$ cat src/rtl/usb_pkg.sv
// Shared USB receive-path types and constants.
package usb_pkg;

  typedef enum logic [1:0] {
    LS_J,
    LS_K,
    LS_SE0,
    LS_SE1
  } line_state_t;

  typedef enum logic [2:0] {
    RX_IDLE,
    RX_SYNC,
    RX_DATA,
    RX_EOP,
    RX_ERROR
  } rx_state_t;

  localparam int USB_SYNC_BITS   = 8;
  localparam int USB_STUFF_LIMIT = 6;

endpackage

$ cat src/rtl/usb_nrzi_decoder.sv
// Line-state classification and NRZI decode, advanced once per bit-centre strobe.
module usb_nrzi_decoder
  import usb_pkg::*;
(
  input  logic        CLK,
  input  logic        nRST,
  input  logic        sample_en,
  input  logic        dp_in,
  input  logic        dm_in,
  output line_state_t ls_o,
  output line_state_t prev_ls_o,
  output logic        nrzi_bit_o
);

  line_state_t ls;
  line_state_t prev_ls_q;

  // Full-speed polarity: J is D+ high, K is D- high.
  always_comb begin
    ls = LS_SE0;
    case ({dp_in, dm_in})
      2'b10:   ls = LS_J;
      2'b01:   ls = LS_K;
      2'b00:   ls = LS_SE0;
      default: ls = LS_SE1;
    endcase
  end

  always_ff @(posedge CLK or negedge nRST) begin
    if (!nRST) begin
      prev_ls_q <= LS_J;
    end else if (sample_en) begin
      prev_ls_q <= ls;
    end
  end

  assign ls_o       = ls;
  assign prev_ls_o  = prev_ls_q;
  assign nrzi_bit_o = (ls == prev_ls_q);

endmodule

$ cat src/rtl/usb_rx_bit_recovery.sv
// USB full-speed receive bit recovery: SYNC detect, destuffing, EOP and error detection.
module usb_rx_bit_recovery
  import usb_pkg::*;
#(
  parameter int STUFF_LIMIT  = USB_STUFF_LIMIT,
  parameter int IDLE_RECOVER = 8
) (
  input  logic CLK,
  input  logic nRST,
  input  logic sample_en,
  input  logic dp_in,
  input  logic dm_in,
  output logic bit_valid,
  output logic bit_data,
  output logic rx_active,
  output logic sync_done,
  output logic eop_detected,
  output logic stuff_error
);

  localparam int JW = $clog2(IDLE_RECOVER + 1);

  line_state_t ls, prevLs;
  logic        nrziBit, isJK;

  rx_state_t   state_q, state_d;
  logic [2:0]  syncCnt_q, syncCnt_d;
  logic [2:0]  onesCnt_q, onesCnt_d;
  logic [1:0]  se0Cnt_q, se0Cnt_d;
  logic [JW-1:0] jCnt_q, jCnt_d;

  logic bitValid_q, bitValid_d, bitData_q, bitData_d;
  logic syncDone_q, syncDone_d, eop_q, eop_d;
  logic stuffErr_q, stuffErr_d, rxActive_q, rxActive_d;

  usb_nrzi_decoder u_nrzi (
    .CLK        (CLK),
    .nRST       (nRST),
    .sample_en  (sample_en),
    .dp_in      (dp_in),
    .dm_in      (dm_in),
    .ls_o       (ls),
    .prev_ls_o  (prevLs),
    .nrzi_bit_o (nrziBit)
  );

  assign isJK = (ls == LS_J) || (ls == LS_K);

  always_ff @(posedge CLK or negedge nRST) begin
    if (!nRST) begin
      state_q    <= RX_IDLE;
      syncCnt_q  <= '0;
      onesCnt_q  <= '0;
      se0Cnt_q   <= '0;
      jCnt_q     <= '0;
      bitValid_q <= 1'b0;
      bitData_q  <= 1'b0;
      syncDone_q <= 1'b0;
      eop_q      <= 1'b0;
      stuffErr_q <= 1'b0;
      rxActive_q <= 1'b0;
    end else begin
      state_q    <= state_d;
      syncCnt_q  <= syncCnt_d;
      onesCnt_q  <= onesCnt_d;
      se0Cnt_q   <= se0Cnt_d;
      jCnt_q     <= jCnt_d;
      bitValid_q <= bitValid_d;
      bitData_q  <= bitData_d;
      syncDone_q <= syncDone_d;
      eop_q      <= eop_d;
      stuffErr_q <= stuffErr_d;
      rxActive_q <= rxActive_d;
    end
  end

  always_comb begin
    state_d   = state_q;
    syncCnt_d = syncCnt_q;
    onesCnt_d = onesCnt_q;
    se0Cnt_d  = se0Cnt_q;
    jCnt_d    = jCnt_q;
    if (sample_en) begin
      case (state_q)
        RX_IDLE: begin
          if (ls == LS_K) begin
            state_d   = RX_SYNC;
            syncCnt_d = 3'd1;
          end
        end
        RX_SYNC: begin
          if (!isJK) begin
            state_d = RX_IDLE;
          end else if (syncCnt_q == 3'(USB_SYNC_BITS - 1)) begin
            state_d   = nrziBit ? RX_DATA : RX_IDLE;
            onesCnt_d = '0;
          end else if (!nrziBit) begin
            syncCnt_d = syncCnt_q + 3'd1;
          end else begin
            state_d = RX_IDLE;
          end
        end
        RX_DATA: begin
          if (isJK) begin
            // At the limit the next bit is a stuff bit and must be a 0.
            if (onesCnt_q == 3'(STUFF_LIMIT)) begin
              if (nrziBit) state_d = RX_ERROR;
              else         onesCnt_d = '0;
            end else begin
              onesCnt_d = nrziBit ? onesCnt_q + 3'd1 : 3'd0;
            end
          end else if (ls == LS_SE0) begin
            state_d  = RX_EOP;
            se0Cnt_d = 2'd1;
          end else begin
            state_d = RX_ERROR;
          end
        end
        RX_EOP: begin
          if (ls == LS_SE0) begin
            se0Cnt_d = se0Cnt_q + 2'd1;
            if (se0Cnt_q >= 2'd2) state_d = RX_ERROR;
          end else if (ls == LS_J) begin
            state_d = RX_IDLE;
          end else begin
            state_d = RX_ERROR;
          end
        end
        RX_ERROR: begin
          if (ls == LS_J) begin
            if (prevLs == LS_SE0 || jCnt_q == JW'(IDLE_RECOVER - 1)) begin
              state_d = RX_IDLE;
              jCnt_d  = '0;
            end else begin
              jCnt_d = jCnt_q + 1'b1;
            end
          end else begin
            jCnt_d = '0;
          end
        end
        default: state_d = RX_IDLE;
      endcase
    end
  end

  always_comb begin
    bitValid_d = sample_en && state_q == RX_DATA && isJK && onesCnt_q != 3'(STUFF_LIMIT);
    bitData_d  = bitValid_d && nrziBit;
    syncDone_d = sample_en && state_q == RX_SYNC && state_d == RX_DATA;
    eop_d      = sample_en && state_q == RX_EOP && state_d == RX_IDLE;
    stuffErr_d = sample_en && state_q != RX_ERROR && state_d == RX_ERROR;
    rxActive_d = rxActive_q;
    if (syncDone_d)          rxActive_d = 1'b1;
    if (eop_d || stuffErr_d) rxActive_d = 1'b0;
  end

  assign bit_valid    = bitValid_q;
  assign bit_data     = bitData_q;
  assign sync_done    = syncDone_q;
  assign eop_detected = eop_q;
  assign stuff_error  = stuffErr_q;
  assign rx_active    = rxActive_q;

endmodule

$ cat config.mk
export PLATFORM = asap7
export DESIGN_NAME = usb_rx_bit_recovery
export DESIGN_NICKNAME = d
export VERILOG_FILES = /design/src/rtl/usb_pkg.sv /design/src/rtl/usb_nrzi_decoder.sv /design/src/rtl/usb_rx_bit_recovery.sv
export SDC_FILE = /design/constraint.sdc
export NUM_CORES = 1
export LEC_CHECK = 0
export ABC_AREA = 1
export BUFFER_PORTS_ARGS = -buffer_cell BUFx3_ASAP7_75t_R
export CAP_MARGIN = 20
export CORE_ASPECT_RATIO = 0.6
export CORE_MARGIN = 1.2
export CORE_UTILIZATION = 46
export CORNER = BC
export DETAILED_ROUTE_END_ITERATION = 10
export PLACE_DENSITY_LB_ADDON = 0.12
export REMOVE_ABC_BUFFERS = 1
export SLEW_MARGIN = 10
export SYNTH_ARGS = -nofsm -noshare
export SYNTH_HDL_FRONTEND = slang
export SYNTH_HIERARCHICAL = 1
export SYNTH_MINIMUM_KEEP_SIZE = 0
export SYNTH_SLANG_ARGS = --single-unit
export TNS_END_PERCENT = 1
$ cat constraint.sdc
# times in ps, capacitances in fF
create_clock -name CLK -period 250 [get_ports CLK]
set_clock_uncertainty 10 [all_clocks]
set_input_delay 25 -clock CLK [delete_from_list [all_inputs] [get_ports CLK]]
set_output_delay 25 -clock CLK [all_outputs]
set_load 10 [all_outputs]
==> results of run 1 <==
per-stage QoR:
stage / util / power, mW / std cells / hold WS (ps) / area [um^2]
after CTS: 0.5610 / 0.4422 / 237 / 1.582 / 25.49
after global placement: 0.5446 / 0.3524 / 229 / 20.08 / 24.74
after global routing: 0.5610 / 0.4572 / 237 / 0.8932 / 25.49
final: 0.5610 / 0.4399 / 237 / 2.038 / 25.49
after detailed placement: 0.5446 / 0.3540 / 229 / 20.07 / 24.74
after floorplan: - / 0.3264 / 179 / -1.904 / 22.58
cell usage after synthesis, types with 4 or more instances:
| cell | instances | area, um^2 |
|---|---|---|
| NAND2x2 | 6 | 0.8748 |
| OAI21x1 | 11 | 1.283 |
| DFFASRHQNx1 | 23 | 8.719 |
| AND2x2 | 5 | 0.4374 |
| OA21x2 | 5 | 0.5103 |
| NOR2x2 | 5 | 0.7290 |
| NAND2x1 | 16 | 1.400 |
| AOI21x1 | 4 | 0.4666 |
| INVx1 | 27 | 1.181 |
| AO21x1 | 6 | 0.5249 |
| AND4x1 | 4 | 0.4082 |
| AND3x1 | 6 | 0.5249 |
| NAND3x1 | 7 | 1.123 |
| NOR2x1 | 14 | 1.225 |
worst max-delay path, delay by kind of cell (launching register included):
family / cells / cell delay [ps]
AOI/OAI and AO/OA: 3 / 54
xor gates and xnor gates: 1 / 29
buffers and inverters: 1 / 21
DFF: 1 / 54
and+or+nand+nor: 5 / 54
state kept, by name, indices dropped and copies added, names as in the netlist:
signal and flops:
onesCnt_q 3, bit_valid 1, stuff_error 1, rx_active 1, bit_data 1, eop_detected 1
sync_done 1, syncCnt_q 3, state_q 3, se0Cnt_q 2, u_nrzi/prev_ls_o 2, jCnt_q 4
kinds of logic (layout without fill, tap and decap cells):
family,after synthesis,after routing,share of synthesized area
simple gates,67,67,0.3278
buf+inv,34,50,0.08311
compound gates,32,32,0.1609
flops,23,23,0.3945
xor+xnor,4,4,0.02968
other cells,2,23,0.003958
metal layers:
layer | global-route usage | part of all wire | vias up
M1 | - | - | 555
M2 | 0.1174 | 0.43 | 776
M3 | 0.1035 | 0.49 | 43
M4 | 0.01671 | 0.051 | 10
M5 | 0.005432 | 0.021 | 0
M6 | 0 | 0 | 0
M7 | 0 | 0 | -
final cells by class:
cell class | count | area (um^2) | share of cell area
Clock buffer | 4 | 0.4520 | 0.01773
Tap cell | 38 | 1.108 | 0.04348
Multi-Input combinational cell | 103 | 11.46 | 0.4497
Tie cell | 23 | 1.006 | 0.03947
Timing Repair Buffer | 16 | 1.341 | 0.05263
Sequential cell | 23 | 8.719 | 0.3421
Inverter | 30 | 1.400 | 0.05492
final timing paths:
path	from	end	slack (ps)
worst max-delay path	u_nrzi/prev_ls_o[0]	onesCnt_q[1]	24
worst min-delay path	sample_en	state_q[1]	2
worst max register to register	u_nrzi/prev_ls_o[0]	onesCnt_q[1]	24
worst min register to register	syncCnt_q[2]	syncCnt_q[2]	28
max in group asynchronous	nRST	syncCnt_q[0]	203
min in group asynchronous	nRST	jCnt_q[2]	5
power breakdown:
group	switching (mW)	total (mW)	internal, mW
Sequential	0.0303	0.176	0.146
Clock	0.0446	0.0882	0.0436
Combinational	0.106	0.176	0.0698
Total	0.181	0.440	0.259
==> run_results.csv, run 1 <==
group,metric,value,unit
floorplanning,dieWidth,11.35,um
drt,vias,1384,
critical_path,cpMostUsedCell,"NOR2x2",
layout,n_fill_cell,251,
clock_network,clk_latency,37,ps
floorplanning,initial_core_util,0.4865,
clock_network,cts_root_buf,"BUFx2",
global_routing,grt_usage,0.05032,
floorplanning,coreArea,45.43,um^2
worst_hold_path,hold_path.class,"input port to flop",
placement,dp_hpwl,263.3,um
critical_path,crit_fanout,4,
yosys,syn-cell-area,22.10,um^2
yosys,synth_seq_cells,23,
yosys,synthFlopType,"DFFASRHQNx1",
yosys,synth-async-reset-ratio,1.000,
clock_network,numCtsBuffers,3,
critical_path,worstPathRequired,274,ps
yosys,yosys_warnings,33,
drt,dr_wl_m3,163,um
drt,wl_per_cell,1.405,um
clock_network,clk_pin_slew_worst_paths,32,ps
drt,wl_m4,17,um
layout,fin_nets,205,
critical_path,worst_path_largest_cell_delay,54,ps
power_and_ir_drop,pwr_density_cell,17260,nW/um^2
floorplanning,die_area,88.16,um^2
drt,drt_first_pass_iters,2,
layout,final_common_cell,"INVx1",
critical_path,worstSetupPathType,"flop to flop",
placement,place_ws,18.65,ps
sta,post-route-min-period,226.4,ps
global_routing,grt_pass1_vias,1331,
floorplanning,die_y,7.769,um
drt,drc,0,
layout,layout-drive-gt1-share,0.2714,
layout,area_growth,15.30,%
yosys,synthDistinctLibCells,26,
clock_network,cts.repair.resized,0,
sta,hold_viol,0,
critical_path,crit_slowest_cell,"DFFASRHQNx1",
critical_path,arrival,251,ps
drt,postRouteAntennaNets,0,
global_routing,grt_overflow_total,0,
floorplanning,rows,19,
sta,layout_setup_ws,23.58,ps
placement,gp_congestion,0.5335,
critical_path,reg2reg_depth,10,
sta,finalSetupTns,0,ps
sta,finalSetupViolCount,0,
critical_path,start_kind,"flop",
sta,tightestPinTransition,78.60,ps
clock_network,clock-sinks,23,
clock_network,cts-htree-levels,1,
power_and_ir_drop,p_leak,12.86,nW
layout,final_cell_mix,"27 x INVx1, 23 x DFFASRHQNx1, 23 x TIEHIx1, 16 x NAND2x1, 14 x NOR2x1",
global_routing,grt_max_degree,24,
critical_path,crit_path_end_kind,"flop",
worst_hold_path,whs_path_depth,3,
layout,diodes,0,
clock_network,cts_tree,"built",
power_and_ir_drop,ir_worst_vdd,4.698,mV
sta,timing.slew.headroom,0.7544,
clock_network,clock_path_buffers,2,
sta,rsz0062_at_grt,"no",
global_routing,grt_first_pass_wirelength,570,um
critical_path,cp_cell_sequence,"XOR2x2 > OAI21x1 > NOR2x2 > NOR2x1 > AOI21x1 > NOR2x2 > AO21x1 > BUFx3 > NAND3x1 > NAND2x2",
yosys,synthCells,162,
sta,min_period_over_period,0.9057,
placement,portBuffers,10,
flow_run,cap_violations,0,
floorplanning,io_pins,11,
clock_network,postCtsSetupBuffers,0,
drt,post_drt_via_cell_ratio,5.840,
drt,drtIter0Drc,26,
sta,drv_slew,0,
drt,drt_wl_total,333,um
clock_network,hold_buffers,4,
run_status,status,"complete, no violations",
drt,routedLengthm2,144,um
yosys,synth-seq-area-share,0.3945,
sta,fmax,4417,MHz
yosys,avgSynthCellArea,0.1364,um^2
(Power assumes the default switching activity.)
==> run 2: changes to the inputs <==
--- a/config.mk
+++ b/config.mk
@@ -6,13 +6,14 @@
 export NUM_CORES = 1
 export LEC_CHECK = 0
 export ABC_AREA = 1
-export BUFFER_PORTS_ARGS = -buffer_cell BUFx3_ASAP7_75t_R
+export BUFFER_PORTS_ARGS = -buffer_cell BUFx4_ASAP7_75t_R
 export CAP_MARGIN = 20
 export CORE_ASPECT_RATIO = 0.6
 export CORE_MARGIN = 1.2
 export CORE_UTILIZATION = 46
 export CORNER = BC
 export DETAILED_ROUTE_END_ITERATION = 10
+export MAX_ROUTING_LAYER = M5
 export PLACE_DENSITY_LB_ADDON = 0.12
 export REMOVE_ABC_BUFFERS = 1
 export SLEW_MARGIN = 10
==> run 2 against run 1 <==
Net effect:
- power is 5.3% lower
- clock power decreased by 27%
- global-route usage rose by 1.9 points
- wire length increased by 3.3%
- setup slack better by 0.83 ps
- cell area shrank 0.34%
- combinational power about the same
- core utilization is 0.19 points lower
- register-to-register slack barely moved
- critical path type unchanged
- largest power group unchanged
==> run_results.csv, run 2 (synthesis gave the netlist of run 1 again) <==
group,metric,value,unit
run_status,status,"complete, no violations",
layout,fin_nets,204,
layout,final_common_cell,"INVx1",
critical_path,crit_cells,9,
clock_network,clk_latency,36,ps
critical_path,worst_path_largest_cell_delay,54,ps
clock_network,cts.repair.resized,0,
floorplanning,coreArea,45.43,um^2
sta,layout_setup_ws,24.42,ps
sta,hold_viol,0,
critical_path,worstSetupPathType,"flop to flop",
sta,finalSetupViolCount,0,
sta,min_period_over_period,0.9023,
global_routing,grt_pass1_vias,1310,
drt,drtIter0Drc,19,
critical_path,r2r_slack,24,ps
floorplanning,rows,19,
critical_path,cp_cell_sequence,"XOR2x2 > OAI21x1 > NOR2x2 > NOR2x1 > AOI21x1 > NOR2x2 > AO21x1 > AO21x2 > NAND2x2",
floorplanning,die_area,88.16,um^2
critical_path,path_buf_inv,0,
layout,layout-drive-gt1-share,0.2677,
layout,final_util,0.5591,
clock_network,numCtsBuffers,3,
layout,final_cell_mix,"27 x INVx1, 23 x DFFASRHQNx1, 23 x TIEHIx1, 16 x NAND2x1, 14 x NOR2x1",
sta,drv_slew,0,
power_and_ir_drop,pwr_density_cell,16410,nW/um^2
clock_network,cts-htree-levels,1,
critical_path,start_kind,"flop",
global_routing,grt_usage,0.06931,
critical_path,crit_slowest_cell,"DFFASRHQNx1",
power_and_ir_drop,p_leak,12.71,nW
layout,area_growth,14.91,%
sta,timing.slew.headroom,0.7656,
worst_hold_path,min-delay-start,"dm_in",
power_and_ir_drop,finalPower,0.4167,mW
flow_run,cap_violations,0,
floorplanning,die_y,7.769,um
placement,portBuffers,10,
clock_network,cts_root_buf,"BUFx2",
drt,drt_first_pass_iters,2,
critical_path,crit_fanout,4,
critical_path,regToRegStartpoint,"u_nrzi/prev_ls_o[0]",
clock_network,cts_tree,"built",
placement,place_ws,16.84,ps
placement,dp_hpwl,276.2,um
global_routing,grt_overflow_total,0,
critical_path,cpMostUsedCell,"NOR2x2",
critical_path,path_delay_family,"compound AO/OA/AOI/OAI gates",
drt,vias,1349,
sta,rsz0062_at_grt,"no",
global_routing,grt_max_degree,24,
layout,final_cells,236,
placement,place_inst,229,
floorplanning,dieWidth,11.35,um
worst_hold_path,whs_path_depth,2,
critical_path,crit_path_end_kind,"flop",
global_routing,grt_first_pass_wirelength,593,um
worst_hold_path,hold_path.class,"input port to flop",
sta,tightestPinTransition,75.00,ps
critical_path,reg2reg_depth,9,
drt,drc,0,
layout,largest_register_ffs,4,
critical_path,arrival,239,ps
drt,drt_wl_total,344,um
power_and_ir_drop,ir_worst_vdd,4.192,mV
sta,fmax,4433,MHz
clock_network,clock_path_buffers,2,
critical_path,rr_endpoint,"onesCnt_q[1]",
sta,post-route-min-period,225.6,ps
drt,wl_per_cell,1.458,um
drt,postRouteAntennaNets,0,
placement,gp_congestion,0.5971,
worst_hold_path,holdPathEnd,"u_nrzi/prev_ls_o[0]",
sta,finalSetupTns,0,ps
floorplanning,initial_core_util,0.4865,
layout,top_register,"jCnt_q",
critical_path,worstPathRequired,263,ps
floorplanning,io_pins,11,
clock_network,clk_pin_slew_worst_paths,29,ps
layout,diodes,0,
drt,post_drt_via_cell_ratio,5.716,
clock_network,clock-sinks,23,
## run 2: metrics by stage
| step | area, um^2 | hold slack [ps] |
|---|---|---|
| floorplan | 22.58 | -1.904 |
| global placement | 24.89 | 23.77 |
| detailed placement | 24.89 | 23.34 |
| CTS | 25.40 | 1.192 |
| global route | 25.40 | 0.3858 |
| finish | 25.40 | 1.474 |
## run 2: what timing repair did
item | 4_1_cts | 5_1_grt
hold buffers | 3 | 0
hold endpoints to repair | 24 | 0
setup buffers | 0 | 0
## run 2: worst reg2reg max path, stage by stage (launching register included)
cell         delay [ps]
DFFASRHQNx1          54
XOR2x2               30
OAI21x1              11
NOR2x2               10
NOR2x1               12
AOI21x1              20
NOR2x2               11
AO21x1               24
AO21x2               25
NAND2x2               7
## run 2: worst max path at each step
stage / startpoint / to / slack, ps
after detailed placement: dm_in / onesCnt_q[1] / 17
final: u_nrzi/prev_ls_o[0] / onesCnt_q[1] / 24
after CTS: u_nrzi/prev_ls_o[0] / onesCnt_q[1] / 25
after global placement: dm_in / onesCnt_q[1] / 19
after floorplan: u_nrzi/prev_ls_o[0] / onesCnt_q[0] / 21
after global routing: u_nrzi/prev_ls_o[0] / onesCnt_q[1] / 17
## run 2: cell type report
cell class	instances	area, um^2
Fill cell	261	20.03
Multi-Input combinational cell	103	11.46
Sequential cell	23	8.719
Timing Repair Buffer	15	1.414
Inverter	30	1.400
Tap cell	38	1.108
Tie cell	23	1.006
Clock buffer	4	0.2916
## run 2: power breakdown
part	switching (mW)	internal, mW	total [mW]
Clock	0.0425	0.0215	0.0640
Sequential	0.0308	0.146	0.176
Combinational	0.106	0.0707	0.176
Total	0.179	0.238	0.417
## run 2: metal layers
metal  vias to the layer above  track usage  wire length, um
M1                         553            -                -
M2                         746       0.1257              147
M3                          38       0.1028              163
M4                          12      0.01903               21
M5                           0      0.01136               11
M6                           0            -                0
M7                           -            -                0
==> run 3: changes to the inputs <==
--- a/config.mk
+++ b/config.mk
@@ -14,7 +14,7 @@
 export CORNER = BC
 export DETAILED_ROUTE_END_ITERATION = 10
 export MAX_ROUTING_LAYER = M5
-export PLACE_DENSITY_LB_ADDON = 0.12
+export PLACE_DENSITY = 0.65
 export REMOVE_ABC_BUFFERS = 1
 export SLEW_MARGIN = 10
 export SYNTH_ARGS = -nofsm -noshare
==> run 3 against run 2 <==
Net effect:
- wire length rose by 0.29%
- hold slack better by 7.4 ps
- global-route usage about the same
- count of clock-buffer cells in the layout unchanged
- register-to-register slack got worse by 2 ps
- sequential cell count is the same
- first-iteration DRC count up 11%
- clock power is 37% higher
- final cell count rose by 0.42%
- sequential share of layout area is 0.31 points lower
- core utilization rose by 0.51 points
- combinational power about the same
==> run_results.csv, run 3 (synthesis gave the netlist of run 1 again) <==
group,metric,value,unit
power_and_ir_drop,pwr_density_cell,17200,nW/um^2
drt,drt_wl_total,345,um
sta,tightestPinTransition,75.98,ps
clock_network,cts_root_buf,"BUFx2",
sta,rsz0062_at_grt,"no",
floorplanning,rows,19,
global_routing,grt_first_pass_wirelength,593,um
clock_network,clock-sinks,23,
layout,fin_nets,205,
sta,hold_viol,0,
sta,finalSetupViolCount,0,
floorplanning,die_area,88.16,um^2
global_routing,use_m3,0.1087,
critical_path,rr_endpoint,"onesCnt_q[0]",
layout,diodes,0,
sta,post-route-min-period,228.0,ps
sta,fmax,4386,MHz
critical_path,arrival,241,ps
global_routing,grt_usage,0.06970,
floorplanning,initial_core_util,0.4865,
critical_path,worstPathRequired,263,ps
placement,place_ws,16.58,ps
placement,dp_hpwl,273.9,um
placement,portBuffers,10,
global_routing,grt_overflow_total,0,
drt,vias,1370,
layout,layout-drive-gt1-share,0.2714,
critical_path,crit_path_end_kind,"flop",
sta,min_period_over_period,0.9119,
floorplanning,io_pins,11,
clock_network,cts-htree-levels,1,
placement,gp_congestion,0.5669,
clock_network,cts_tree,"built",
critical_path,start_kind,"flop",
layout,layout.area.seq,8.719,um^2
clock_network,clk_latency,37,ps
layout,final_cell_mix,"27 x INVx1, 23 x DFFASRHQNx1, 23 x TIEHIx1, 16 x NAND2x1, 14 x NOR2x1",
global_routing,top_usage_layer,"M2",
global_routing,grt_max_degree,24,
clock_network,numCtsBuffers,3,
worst_hold_path,hold_path.class,"input port to flop",
layout,multi_input_area,11.46,um^2
layout,top_register,"jCnt_q",
drt,drtIter0Drc,21,
critical_path,r2r_slack,22,ps
critical_path,reg2reg_depth,9,
clock_network,clock_path_buffers,2,
flow_run,cap_violations,0,
sta,layout_setup_ws,22.02,ps
placement,place_inst,229,
worst_hold_path,min-delay-start,"sample_en",
worst_hold_path,whs_path_depth,3,
critical_path,worstSetupPathType,"flop to flop",
critical_path,regToRegStartpoint,"u_nrzi/prev_ls_o[0]",
sta,finalSetupTns,0,ps
global_routing,grt_use_m4,0.01718,
worst_hold_path,holdPathEnd,"state_q[1]",
drt,wl_per_cell,1.456,um
floorplanning,die_y,7.769,um
drt,drt_first_pass_iters,2,
power_and_ir_drop,finalPower,0.4408,mW
floorplanning,coreArea,45.43,um^2
power_and_ir_drop,p_leak,12.93,nW
power_and_ir_drop,ir_worst_vdd,3.918,mV
clock_network,clk_pin_slew_worst_paths,31,ps
run_status,status,"complete, no violations",
drt,post_drt_via_cell_ratio,5.781,
layout,final_common_cell,"INVx1",
global_routing,grt_pass1_vias,1334,
layout,area_growth,15.96,%
layout,largest_register_ffs,4,
layout,final_cells,237,
sta,timing.slew.headroom,0.7626,
layout,n_fill_cell,253,
sta,hold_ws,8.845,ps
drt,drc,0,
global_routing,grt_use_m2,0.1165,
drt,postRouteAntennaNets,0,
critical_path,crit_fanout,4,
floorplanning,dieWidth,11.35,um
sta,drv_slew,0,
[run 3: area by class of cell]
class	instances	share of cell area
Tap cell	38	0.04323
Tie cell	23	0.03925
Clock buffer	4	0.01763
Timing Repair Buffer	16	0.05802
Inverter	30	0.05461
Multi-Input combinational cell	103	0.4471
Sequential cell	23	0.3402
[run 3: timing repair]
action | CTS | global route
endpoints found under the hold margin | 24 | 1
setup buffers | 0 | 0
gates resized for setup | 0 | 0
hold buffers | 3 | 1
[run 3: routing by layer]
metal,vias to the layer above,wire length (um),part of all wire
M1,555,-,-
M2,760,147,0.43
M3,37,168,0.49
M4,18,13,0.038
M5,0,15,0.043
M6,0,0,0
M7,-,0,0
[run 3: how the worst max path moves through the flow]
| stage | startpoint | cells past startpoint | endpoint |
|---|---|---|---|
| 2_1_floorplan | u_nrzi/prev_ls_o[0] | 9 | onesCnt_q[0] |
| 3_3_place_gp | dm_in | 11 | onesCnt_q[1] |
| 3_5_place_dp | dm_in | 11 | rx_active |
| 4_1_cts | u_nrzi/prev_ls_o[0] | 9 | onesCnt_q[1] |
| 5_1_grt | u_nrzi/prev_ls_o[0] | 9 | onesCnt_q[0] |
| 6_report | u_nrzi/prev_ls_o[0] | 9 | onesCnt_q[0] |
[run 3: worst max-delay path: stages (launching register included)]
cell and delay (ps):
DFFASRHQNx1 54, XOR2x2 30, OAI21x1 11, NOR2x2 10
NOR2x1 12, AOI21x1 19, NOR2x2 11, AO21x1 24
AO21x2 24, NAND2x2 7
[run 3: where the power goes]
group	internal [mW]	total (mW)	switching [mW]	leakage, nW
registers	0.146	0.176	0.0308	2.53
clock network	0.0435	0.0874	0.0439	0.359
logic	0.0709	0.177	0.106	10.0
total	0.260	0.441	0.181	12.9
[run 3: per-stage QoR]
| stage | utilization | instance area [um^2] |
|---|---|---|
| floorplan | - | 22.58 |
| global placement | 0.5478 | 24.89 |
| detailed placement | 0.5478 | 24.89 |
| CTS | 0.5626 | 25.56 |
| global route | 0.5642 | 25.63 |
| finish | 0.5642 | 25.63 |
